$ cat src/rtl/multiword_adder_if.sv
// rtl/multiword_adder_if.sv - operand/result bundle for the multiword adder
interface multiword_adder_if #(
  parameter int bits = 4
);
  logic            start;
  logic            cin;
  logic            in_valid;
  logic [bits-1:0] A;
  logic [bits-1:0] B;
  logic            busy;
  logic [bits-1:0] S;
  logic            s_valid;
  logic            done;
  logic            Co;
  logic            N;
  logic            V;
  logic            Z;

  // Requester side: supplies operands, observes sum and flags
  modport master (
    output start, cin, in_valid, A, B,
    input  busy, S, s_valid, done, Co, N, V, Z
  );

  // Adder side
  modport slave (
    input  start, cin, in_valid, A, B,
    output busy, S, s_valid, done, Co, N, V, Z
  );
endinterface

$ cat src/rtl/multiword_adder.sv
// rtl/multiword_adder.sv - sequential multi-precision adder, LS word first; optional Z flag via MULTIWORD_ADDER_ZFLAG_EN
module multiword_adder #(
  parameter int bits  = 4,
  parameter int WORDS = 4
) (
  input logic              clk,
  input logic              rst,
  multiword_adder_if.slave bus
);
  localparam int            CW   = (WORDS > 1) ? $clog2(WORDS) : 1;
  localparam logic [CW-1:0] LAST = CW'(WORDS - 1);

  typedef enum logic [1:0] {
    IDLE = 2'd0,
    RUN  = 2'd1,
    DONE = 2'd2
  } state_t;

  state_t          state, state_nx;
  logic            carry, carry_nx;
  logic [CW-1:0]   cnt, cnt_nx;
  logic [bits-1:0] s_q, s_nx;
  logic            sv_q, sv_nx;
  logic            done_q, done_nx;
  logic            co_q, co_nx;
  logic            n_q, n_nx;
  logic            v_q, v_nx;

  // Full word sum including carry-out in the top bit
  logic [bits:0]   sum_full;
  // Sum of the low bits-1 bits; its MSB is the carry into the sign bit
  logic [bits-1:0] sum_low;
  logic            start_ok;
  logic            accept;
  logic            last_beat;

  assign sum_full  = {1'b0, bus.A} + {1'b0, bus.B} + {{bits{1'b0}}, carry};
  assign sum_low   = {1'b0, bus.A[bits-2:0]} + {1'b0, bus.B[bits-2:0]}
                   + {{(bits-1){1'b0}}, carry};
  assign start_ok  = (state == IDLE) && bus.start;
  assign accept    = (state == RUN) && bus.in_valid;
  assign last_beat = accept && (cnt == LAST);

  // State register and datapath registers, asynchronously cleared
  always_ff @(posedge clk or posedge rst) begin
    if (rst) begin
      state  <= IDLE;
      carry  <= 1'b0;
      cnt    <= '0;
      s_q    <= '0;
      sv_q   <= 1'b0;
      done_q <= 1'b0;
      co_q   <= 1'b0;
      n_q    <= 1'b0;
      v_q    <= 1'b0;
    end else begin
      state  <= state_nx;
      carry  <= carry_nx;
      cnt    <= cnt_nx;
      s_q    <= s_nx;
      sv_q   <= sv_nx;
      done_q <= done_nx;
      co_q   <= co_nx;
      n_q    <= n_nx;
      v_q    <= v_nx;
    end
  end

  // Next-state and next-datapath logic; s_valid/done are single-cycle strobes
  always_comb begin
    state_nx = state;
    carry_nx = carry;
    cnt_nx   = cnt;
    s_nx     = s_q;
    sv_nx    = 1'b0;
    done_nx  = 1'b0;
    co_nx    = co_q;
    n_nx     = n_q;
    v_nx     = v_q;
    case (state)
      IDLE: begin
        if (bus.start) begin
          carry_nx = bus.cin;
          cnt_nx   = '0;
          state_nx = RUN;
        end
      end
      RUN: begin
        if (bus.in_valid) begin
          s_nx     = sum_full[bits-1:0];
          sv_nx    = 1'b1;
          carry_nx = sum_full[bits];
          cnt_nx   = cnt + 1'b1;
          if (cnt == LAST) begin
            // Only the most-significant word's carry and overflow are architectural
            co_nx    = sum_full[bits];
            n_nx     = sum_full[bits-1];
            v_nx     = sum_low[bits-1] ^ sum_full[bits];
            done_nx  = 1'b1;
            cnt_nx   = '0;
            state_nx = DONE;
          end
        end
      end
      DONE: begin
        // done and the final word are visible here; start is not honoured
        state_nx = IDLE;
      end
      default: begin
        state_nx = IDLE;
      end
    endcase
  end

`ifdef MULTIWORD_ADDER_ZFLAG_EN
  logic [bits-1:0] acc, acc_nx;
  logic            z_q, z_nx;

  // Zero accumulator: OR of every sum word of the current operation
  always_comb begin
    acc_nx = acc;
    z_nx   = z_q;
    if (start_ok) begin
      acc_nx = '0;
    end else if (accept) begin
      acc_nx = acc | sum_full[bits-1:0];
    end
    if (last_beat) begin
      z_nx = ~|(acc | sum_full[bits-1:0]);
    end
  end

  // Accumulator and Z flag registers
  always_ff @(posedge clk or posedge rst) begin
    if (rst) begin
      acc <= '0;
      z_q <= 1'b0;
    end else begin
      acc <= acc_nx;
      z_q <= z_nx;
    end
  end

  assign bus.Z = z_q;
`else
  assign bus.Z = 1'b0;
`endif

  assign bus.busy    = (state == RUN);
  assign bus.S       = s_q;
  assign bus.s_valid = sv_q;
  assign bus.done    = done_q;
  assign bus.Co      = co_q;
  assign bus.N       = n_q;
  assign bus.V       = v_q;
endmodule
$ cat src/flat_wrapper.sv
// flat-port wrapper written by rule: the top's interface ports become plain ports
module multiword_adder_flat 
#(
  parameter int bits  = 4,
  parameter int WORDS = 4
)
  (clk, rst, bus_start, bus_cin, bus_in_valid, bus_A, bus_B, bus_busy, bus_S, bus_s_valid, bus_done, bus_Co, bus_N, bus_V, bus_Z);
  multiword_adder_if #(.bits(bits)) bus_i ();
  input logic clk;
  input logic rst;
  input wire logic [$bits(bus_i.start)-1:0] bus_start;
  input wire logic [$bits(bus_i.cin)-1:0] bus_cin;
  input wire logic [$bits(bus_i.in_valid)-1:0] bus_in_valid;
  input wire logic [$bits(bus_i.A)-1:0] bus_A;
  input wire logic [$bits(bus_i.B)-1:0] bus_B;
  output wire logic [$bits(bus_i.busy)-1:0] bus_busy;
  output wire logic [$bits(bus_i.S)-1:0] bus_S;
  output wire logic [$bits(bus_i.s_valid)-1:0] bus_s_valid;
  output wire logic [$bits(bus_i.done)-1:0] bus_done;
  output wire logic [$bits(bus_i.Co)-1:0] bus_Co;
  output wire logic [$bits(bus_i.N)-1:0] bus_N;
  output wire logic [$bits(bus_i.V)-1:0] bus_V;
  output wire logic [$bits(bus_i.Z)-1:0] bus_Z;
  assign bus_i.start = bus_start;
  assign bus_i.cin = bus_cin;
  assign bus_i.in_valid = bus_in_valid;
  assign bus_i.A = bus_A;
  assign bus_i.B = bus_B;
  assign bus_busy = bus_i.busy;
  assign bus_S = bus_i.S;
  assign bus_s_valid = bus_i.s_valid;
  assign bus_done = bus_i.done;
  assign bus_Co = bus_i.Co;
  assign bus_N = bus_i.N;
  assign bus_V = bus_i.V;
  assign bus_Z = bus_i.Z;
  multiword_adder #(.bits(bits), .WORDS(WORDS)) u_core (.clk(clk), .rst(rst), .bus(bus_i));
endmodule
$ cat config.mk
export PLATFORM = ihp-sg13g2
export DESIGN_NAME = multiword_adder_flat
export DESIGN_NICKNAME = d
export VERILOG_FILES = /design/src/rtl/multiword_adder_if.sv /design/src/rtl/multiword_adder.sv /design/src/flat_wrapper.sv
export SDC_FILE = /design/constraint.sdc
export NUM_CORES = 1
export LEC_CHECK = 0
export ABC_AREA = 1
export ABC_CLOCK_PERIOD_IN_PS = 1100
export BUFFER_PORTS_ARGS = -buffer_cell sg13g2_buf_2
export CORE_AREA = 35 35 98 101
export CTS_BUF_LIST = sg13g2_buf_4 sg13g2_buf_8 sg13g2_buf_16
export DETAILED_ROUTE_END_ITERATION = 7
export DIE_AREA = 0 0 133 136
export PLACE_DENSITY_LB_ADDON = 0.3
export REMOVE_ABC_BUFFERS = 1
export SLEW_MARGIN = 10
export SYNTH_ARGS = -nofsm -noshare
export SYNTH_HDL_FRONTEND = slang
export SYNTH_SLANG_ARGS = --single-unit
$ cat constraint.sdc
create_clock -name clk -period 1.1 [get_ports clk]
set_clock_uncertainty 0.05 [all_clocks]
set_input_delay 0.165 -clock clk [delete_from_list [all_inputs] [get_ports clk]]
set_output_delay 0.165 -clock clk [all_outputs]
set_load 0.1 [all_outputs]
==> key figures, run 1 <==
Run status
  – Run status: complete, no violations

Detailed routing
  – Metal4 WL post-DR: 5 um
  – Initial DRC Count: 19
  – DR DRC count: 0
  – Metal3 Wirelength: 1171 um
  – Top Metal Used: Metal4
  – Drt via density: 5.018
  – Via count: 557
  – Routed len/inst: 22.98 um
  – Drt first pass iters: 4
  – Post-route ant nets: 0
  – Routed length on Metal2: 1375 um
  – Final WL: 2551 um

Placed design
  – Number of cells after detailed placement: 107
  – Worst slack, placed: 35.62 ps
  – Placed cell area: 0.001513 mm2
  – Final GP Congestion: 0.5063
  – Port-buffer cells: 22
  – Hpwl dp: 2213 um

Global route
  – Initial antenna violation count: 0
  – Global route overflow: 0
  – Gr usage total: 1.987%
  – Number of global-route vias before repair: 585
  – First-pass GRT wire length: 3780 um
  – Pin count of the biggest net entering global routing: 9

Setup path
  – CP Class: flop to primary output
  – Setup crit end kind: primary output
  – CP Max Fanout: 5
  – Setup crit start kind: flop
  – WP data arrival: 810 ps
  – Req. time, crit path: 880 ps

Floorplan
  – Core Box Area: 0.003803 mm2
  – I/O pin count: 24
  – Chip Width: 133 um
  – Initial Util: 33.92%
  – Die height: 136 um
  – Row Count: 16
  – DIE AREA: 0.01809 mm2
  – Tap cell count: 0

STA
  – Post-route clock period utilization: 92.92%
  – Unrepaired setup endpoints after global routing: false
  – Max-fanout violation count: 0
  – Setup WS post-layout: 77.83 ps
  – Worst-margin pin slew: 235.3 ps
  – Count of final hold-check violations: 0
  – Final Max Tran Viols: 0
  – Final TNS setup: 0 ps
  – Setup violators final: 0
  – Tmin final: 1022 ps
  – Rel. slew slack: 90.61%
  – F_max: 978.3 MHz

Finish
  – Layout Utilization: 41.22%
  – Area growth syn-to-layout: 21.52%
  – Non-Filler Instances: 111
  – Fin area: 0.001568 mm2
  – Share of post-route cells with drive strength above 1: 30.63%
  – Fillers: 255
  – Final Net Count: 126
  – Antenna cells: 0

Pwr
  – IR drop worst, VDD: 7.479 mV
  – Static Leakage: 144.7 nW
  – Power Density: 1478 mW/mm2

Clock network
  – CTS Hold Buffers Added: 0
  – H-Tree Depth: 1
  – Reg clk slew, reported paths: 50 ps
  – Clock Root Buffer: buf_4
  – CTS max path bufs: 2
  – CTS sink cnt: 14
  – Worst skew pair latency: 170 ps
  – CTS tree: done
  – Num CTS Buffers: 3

Yosys
  – Top_reg_cell synth: dfrbpq_1
  – Cell variety after synth: 20
  – Cells after Synth: 84
  – Cell Area, Synth: 0.001290 mm2
  – Post-synth top cells: nand2_1 (18), dfrbpq_1 (14), inv_1 (11), a21oi_1 (8), nor2_1 (6)
  – Post-synth top area cell: dfrbpq_1
  – Area contributors post-synth: dfrbpq_1 (53%), nand2_1 (10%), a21oi_1 (5.6%)
  – Synth Register Bits: 14
  – Count leader, synth: nand2_1
  – Post-synthesis average cell area: 15.36 um2
  – Register area share after synthesis: 53.17%
  – Top-area cell type share of the netlist area: 53.17%
  – Yosys warnings: 1

Run
  – Max-cap violations: 0

Hold path
  – Worst min path class: input port to flop
[report_power, final]
part           internal [mW]  switching (mW)
combinational          0.245           0.819
clock                  0.101          0.0984
sequential             0.987          0.0686
[worst max-delay path, stage by stage (launching register included)]
cell and delay (ps):
dfrbpq_1 230, inv_4 40, nor2_2 100, buf_2 250
[cell families after synthesis]
group	after synthesis	share of synthesized area, %
simple gates	38	24.90
flops	14	53.17
buf+inv	13	6.048
compound gates	12	8.577
xor+xnor	6	6.751
other cells	1	0.5626
[layout make-up]
cell class / instances / area, um2 / area share, %
tie cells: 1 / 7.258 / 0.4630
flip-flops and latches: 14 / 685.8 / 43.75
clock buffers: 3 / 43.55 / 2.778
multi-input cells: 56 / 522.5 / 33.33
inverters: 12 / 70.76 / 4.514
repair buffers: 25 / 237.7 / 15.16
[layout by cell type, fill, tap and decap left out]
cell / netlist / routed
inv_4: 1 / 1
nor2_2: 2 / 2
tielo: 1 / 1
xor2_1: 2 / 2
nand2_1: 18 / 17
nand3_1: 2 / 2
nor2_1: 6 / 6
xnor2_1: 4 / 4
buf_2: 0 / 22
buf_8: 0 / 1
nor3_1: 2 / 2
a21oi_1: 8 / 8
buf_1: 1 / 2
and3_1: 1 / 1
a22oi_1: 1 / 1
nand2_2: 3 / 4
o21ai_1: 3 / 3
nor3_2: 1 / 1
nor2b_1: 1 / 1
nand2b_1: 2 / 2
buf_4: 0 / 3
inv_1: 11 / 11
dfrbpq_1: 14 / 14
[path summary, 6_finish.rpt]
kind	from	to	slack, ps	cells after the start
max	u_core.state[0]	bus_busy	80	3
min	bus_in_valid	u_core.bus.done	150	3
max reg2reg	u_core.state[0]	u_core.cnt[1]	90	8
min reg2reg	u_core.bus.N	u_core.bus.N	250	2
max in group asynchronous	rst	u_core.bus.S[0]	540	3
min in group asynchronous	rst	u_core.bus.N	340	2
[per-layer routing]
layer	vias up	GRT usage (%)
Metal3	2	3.342
Metal4	0	0
Metal1	326	-
Metal5	-	0
Metal2	229	4.767
[what timing repair did]
action / CTS / global route
setup endpoints to repair: 0 / 4
gates resized for setup: 0 / 1
setup buffers: 0 / 1
[stage by stage]
step | power [mW] | hold slack (ps)
3_3_place_gp | 2.138 | 238.9
6_report | 2.318 | 145.4
3_5_place_dp | 2.146 | 243.1
4_1_cts | 2.341 | 145.9
2_1_floorplan | 1.903 | 221.4
5_1_grt | 2.430 | 155.0
[registers in the layout, indices dropped and copies added, names as in the netlist]
| register | flops |
|---|---|
| u_core.bus.Co | 1 |
| u_core.bus.N | 1 |
| u_core.bus.S | 4 |
| u_core.bus.V | 1 |
| u_core.bus.done | 1 |
| u_core.bus.s_valid | 1 |
| u_core.carry | 1 |
| u_core.cnt | 2 |
| u_core.state | 2 |
Note: power is estimated with default switching activity, not from simulation.
==> inputs of run 2 (changes only) <==
Settings changed: REMOVE_ABC_BUFFERS 1 to not set.
==> run 2 against run 1 <==
Compared with the run above:
- worst hold slack got worse by 9.4 ps
- total power shrank 0.24%
- clock power about the same
- clock-buffer cell count is the same
- via count decreased by 0.72%
- wire length decreased by 2.5%
- setup slack improved by 29 ps
- cell area fell by 0.23%
- non-clock buffer count shrank 2
- core utilization down 0.095 points
- flip-flop and latch count did not move
- die area stayed put
==> key figures, run 2 (same netlist as run 1, synthesis figures left out) <==
Hold path
  – Worst min path class: input port to flop

STA
  – F_max: 1007 MHz
  – Setup violators final: 0
  – Worst-margin pin slew: 240.0 ps
  – Final Max Tran Viols: 0
  – Hold WS: 136.0 ps
  – Unrepaired setup endpoints after global routing: false
  – Tmin final: 993.0 ps
  – Count of final hold-check violations: 0
  – Rel. slew slack: 90.43%
  – Post-route clock period utilization: 90.27%
  – Max-fanout violation count: 0

Finish
  – Antenna cells: 0
  – Commonest non-fill, non-tap cell in the layout: buf_2
  – Layout Utilization: 41.13%
  – Fillers: 258
  – Share of post-route cells with drive strength above 1: 32.73%
  – Most frequent cells in the layout: buf_2 (22), nand2_1 (16), dfrbpq_1 (13)
  – Final Net Count: 124
  – Multi-input logic area: 526.2 um2
  – Register area: 687.7 um2
  – Non-Filler Instances: 110
  – Fin area: 0.001564 mm2
  – Largest register FFs: 4
  – Area growth syn-to-layout: 21.24%

Detailed routing
  – Drt via density: 5.027
  – Initial DRC Count: 16
  – Via count: 553
  – Post-route ant nets: 0
  – Routed len/inst: 22.60 um
  – Final WL: 2486 um
  – Drt first pass iters: 2
  – DR DRC count: 0

Global route
  – First-pass GRT wire length: 3564 um
  – Gr usage total: 1.898%
  – Initial antenna violation count: 0
  – Pin count of the biggest net entering global routing: 9
  – Global route overflow: 0
  – Number of global-route vias before repair: 569

Placed design
  – Final GP Congestion: 0.5031
  – Port-buffer cells: 22
  – Number of cells after detailed placement: 106
  – Hpwl dp: 2150 um
  – Placed cell area: 0.001508 mm2

Floorplan
  – DIE AREA: 0.01809 mm2
  – Row Count: 16
  – Chip Width: 133 um
  – I/O pin count: 24
  – Tap cell count: 0
  – Core Box Area: 0.003803 mm2
  – Initial Util: 33.92%
  – Die height: 136 um

Clock network
  – Post-CTS setup buffer count: 0
  – Num CTS Buffers: 3
  – H-Tree Depth: 1
  – CTS sink cnt: 14
  – Worst skew pair latency: 170 ps
  – Reg clk slew, reported paths: 50 ps
  – CTS max path bufs: 2
  – Clock Root Buffer: buf_4
  – CTS tree: done

Pwr
  – Power Density: 1478 mW/mm2
  – IR drop worst, VDD: 5.779 mV
  – Static Leakage: 144.3 nW

Yosys
  – Mapped Nets: 97

Setup path
  – Req. time, crit path: 1100 ps
  – WP data arrival: 990 ps
  – Setup crit end kind: flop
  – CP Class: flop to flop
  – CP Max Fanout: 5
  – Setup crit start kind: flop

Run
  – Max-cap violations: 0

Run status
  – Run status: complete, no violations
-- run 2: cell types whose count changed in the layout (fill, tap and decap cells not counted), sizes merged --
cell and change:
buf -2, inv +1
-- run 2: area by class of cell --
cell class              instances  area share [%]
clock inverters                 1          0.3480
tie cells                       1          0.4640
multi-input cells              56           33.64
repair buffers                 23           14.27
flip-flops and latches         14           43.97
clock buffers                   3           2.784
inverters                      12           4.524
-- run 2: metrics by stage --
stage / setup WS (ps) / total power [mW] / TNS, ps
finish: 107.0 / 2.312 / 0
global route: 4.061 / 2.425 / 0
CTS: 30.85 / 2.342 / 0
detailed placement: 14.68 / 2.139 / 0
global placement: 39.45 / 2.132 / 0
floorplan: -143.2 / 1.907 / -1006
-- run 2: power by group --
group | switching (mW) | total (mW) | internal, mW
clock network | 0.0964 | 0.200 | 0.103
logic | 0.821 | 1.06 | 0.239
registers | 0.0623 | 1.05 | 0.990
-- run 2: layer usage --
metal	vias to the layer above	global-route usage, %	routed length (um)
Metal3	0	3.303	1116
Metal2	228	4.412	1369
Metal1	325	-	-
Metal4	0	0	0
Metal5	-	0	0
-- run 2: timing repair --
action	CTS	global route
resized for setup	0	2
hold buffers	0	0
endpoints found under the setup margin	0	1
-- run 2: worst max-delay path, cell delays in order, from the launching register on --
cell	delay (ps)
dfrbpq_2	210
inv_4	30
nor2_2	50
a21oi_1	100
nor2b_1	130
inv_1	80
nor2_1	90
inv_1	50
a22oi_1	70
-- run 2: path summary, 6_finish.rpt --
| kind | startpoint | to | slack (ps) | cells past startpoint |
|---|---|---|---|---|
| setup / recovery | u_core.state[0] | u_core.cnt[1] | 110 | 8 |
| hold / removal | bus_in_valid | u_core.state[1] | 140 | 3 |
| setup reg to reg | u_core.state[0] | u_core.cnt[1] | 110 | 8 |
| hold reg to reg | u_core.carry | u_core.carry | 250 | 2 |
| max in group asynchronous | rst | u_core.carry | 540 | 3 |
| min in group asynchronous | rst | u_core.state[1] | 340 | 2 |
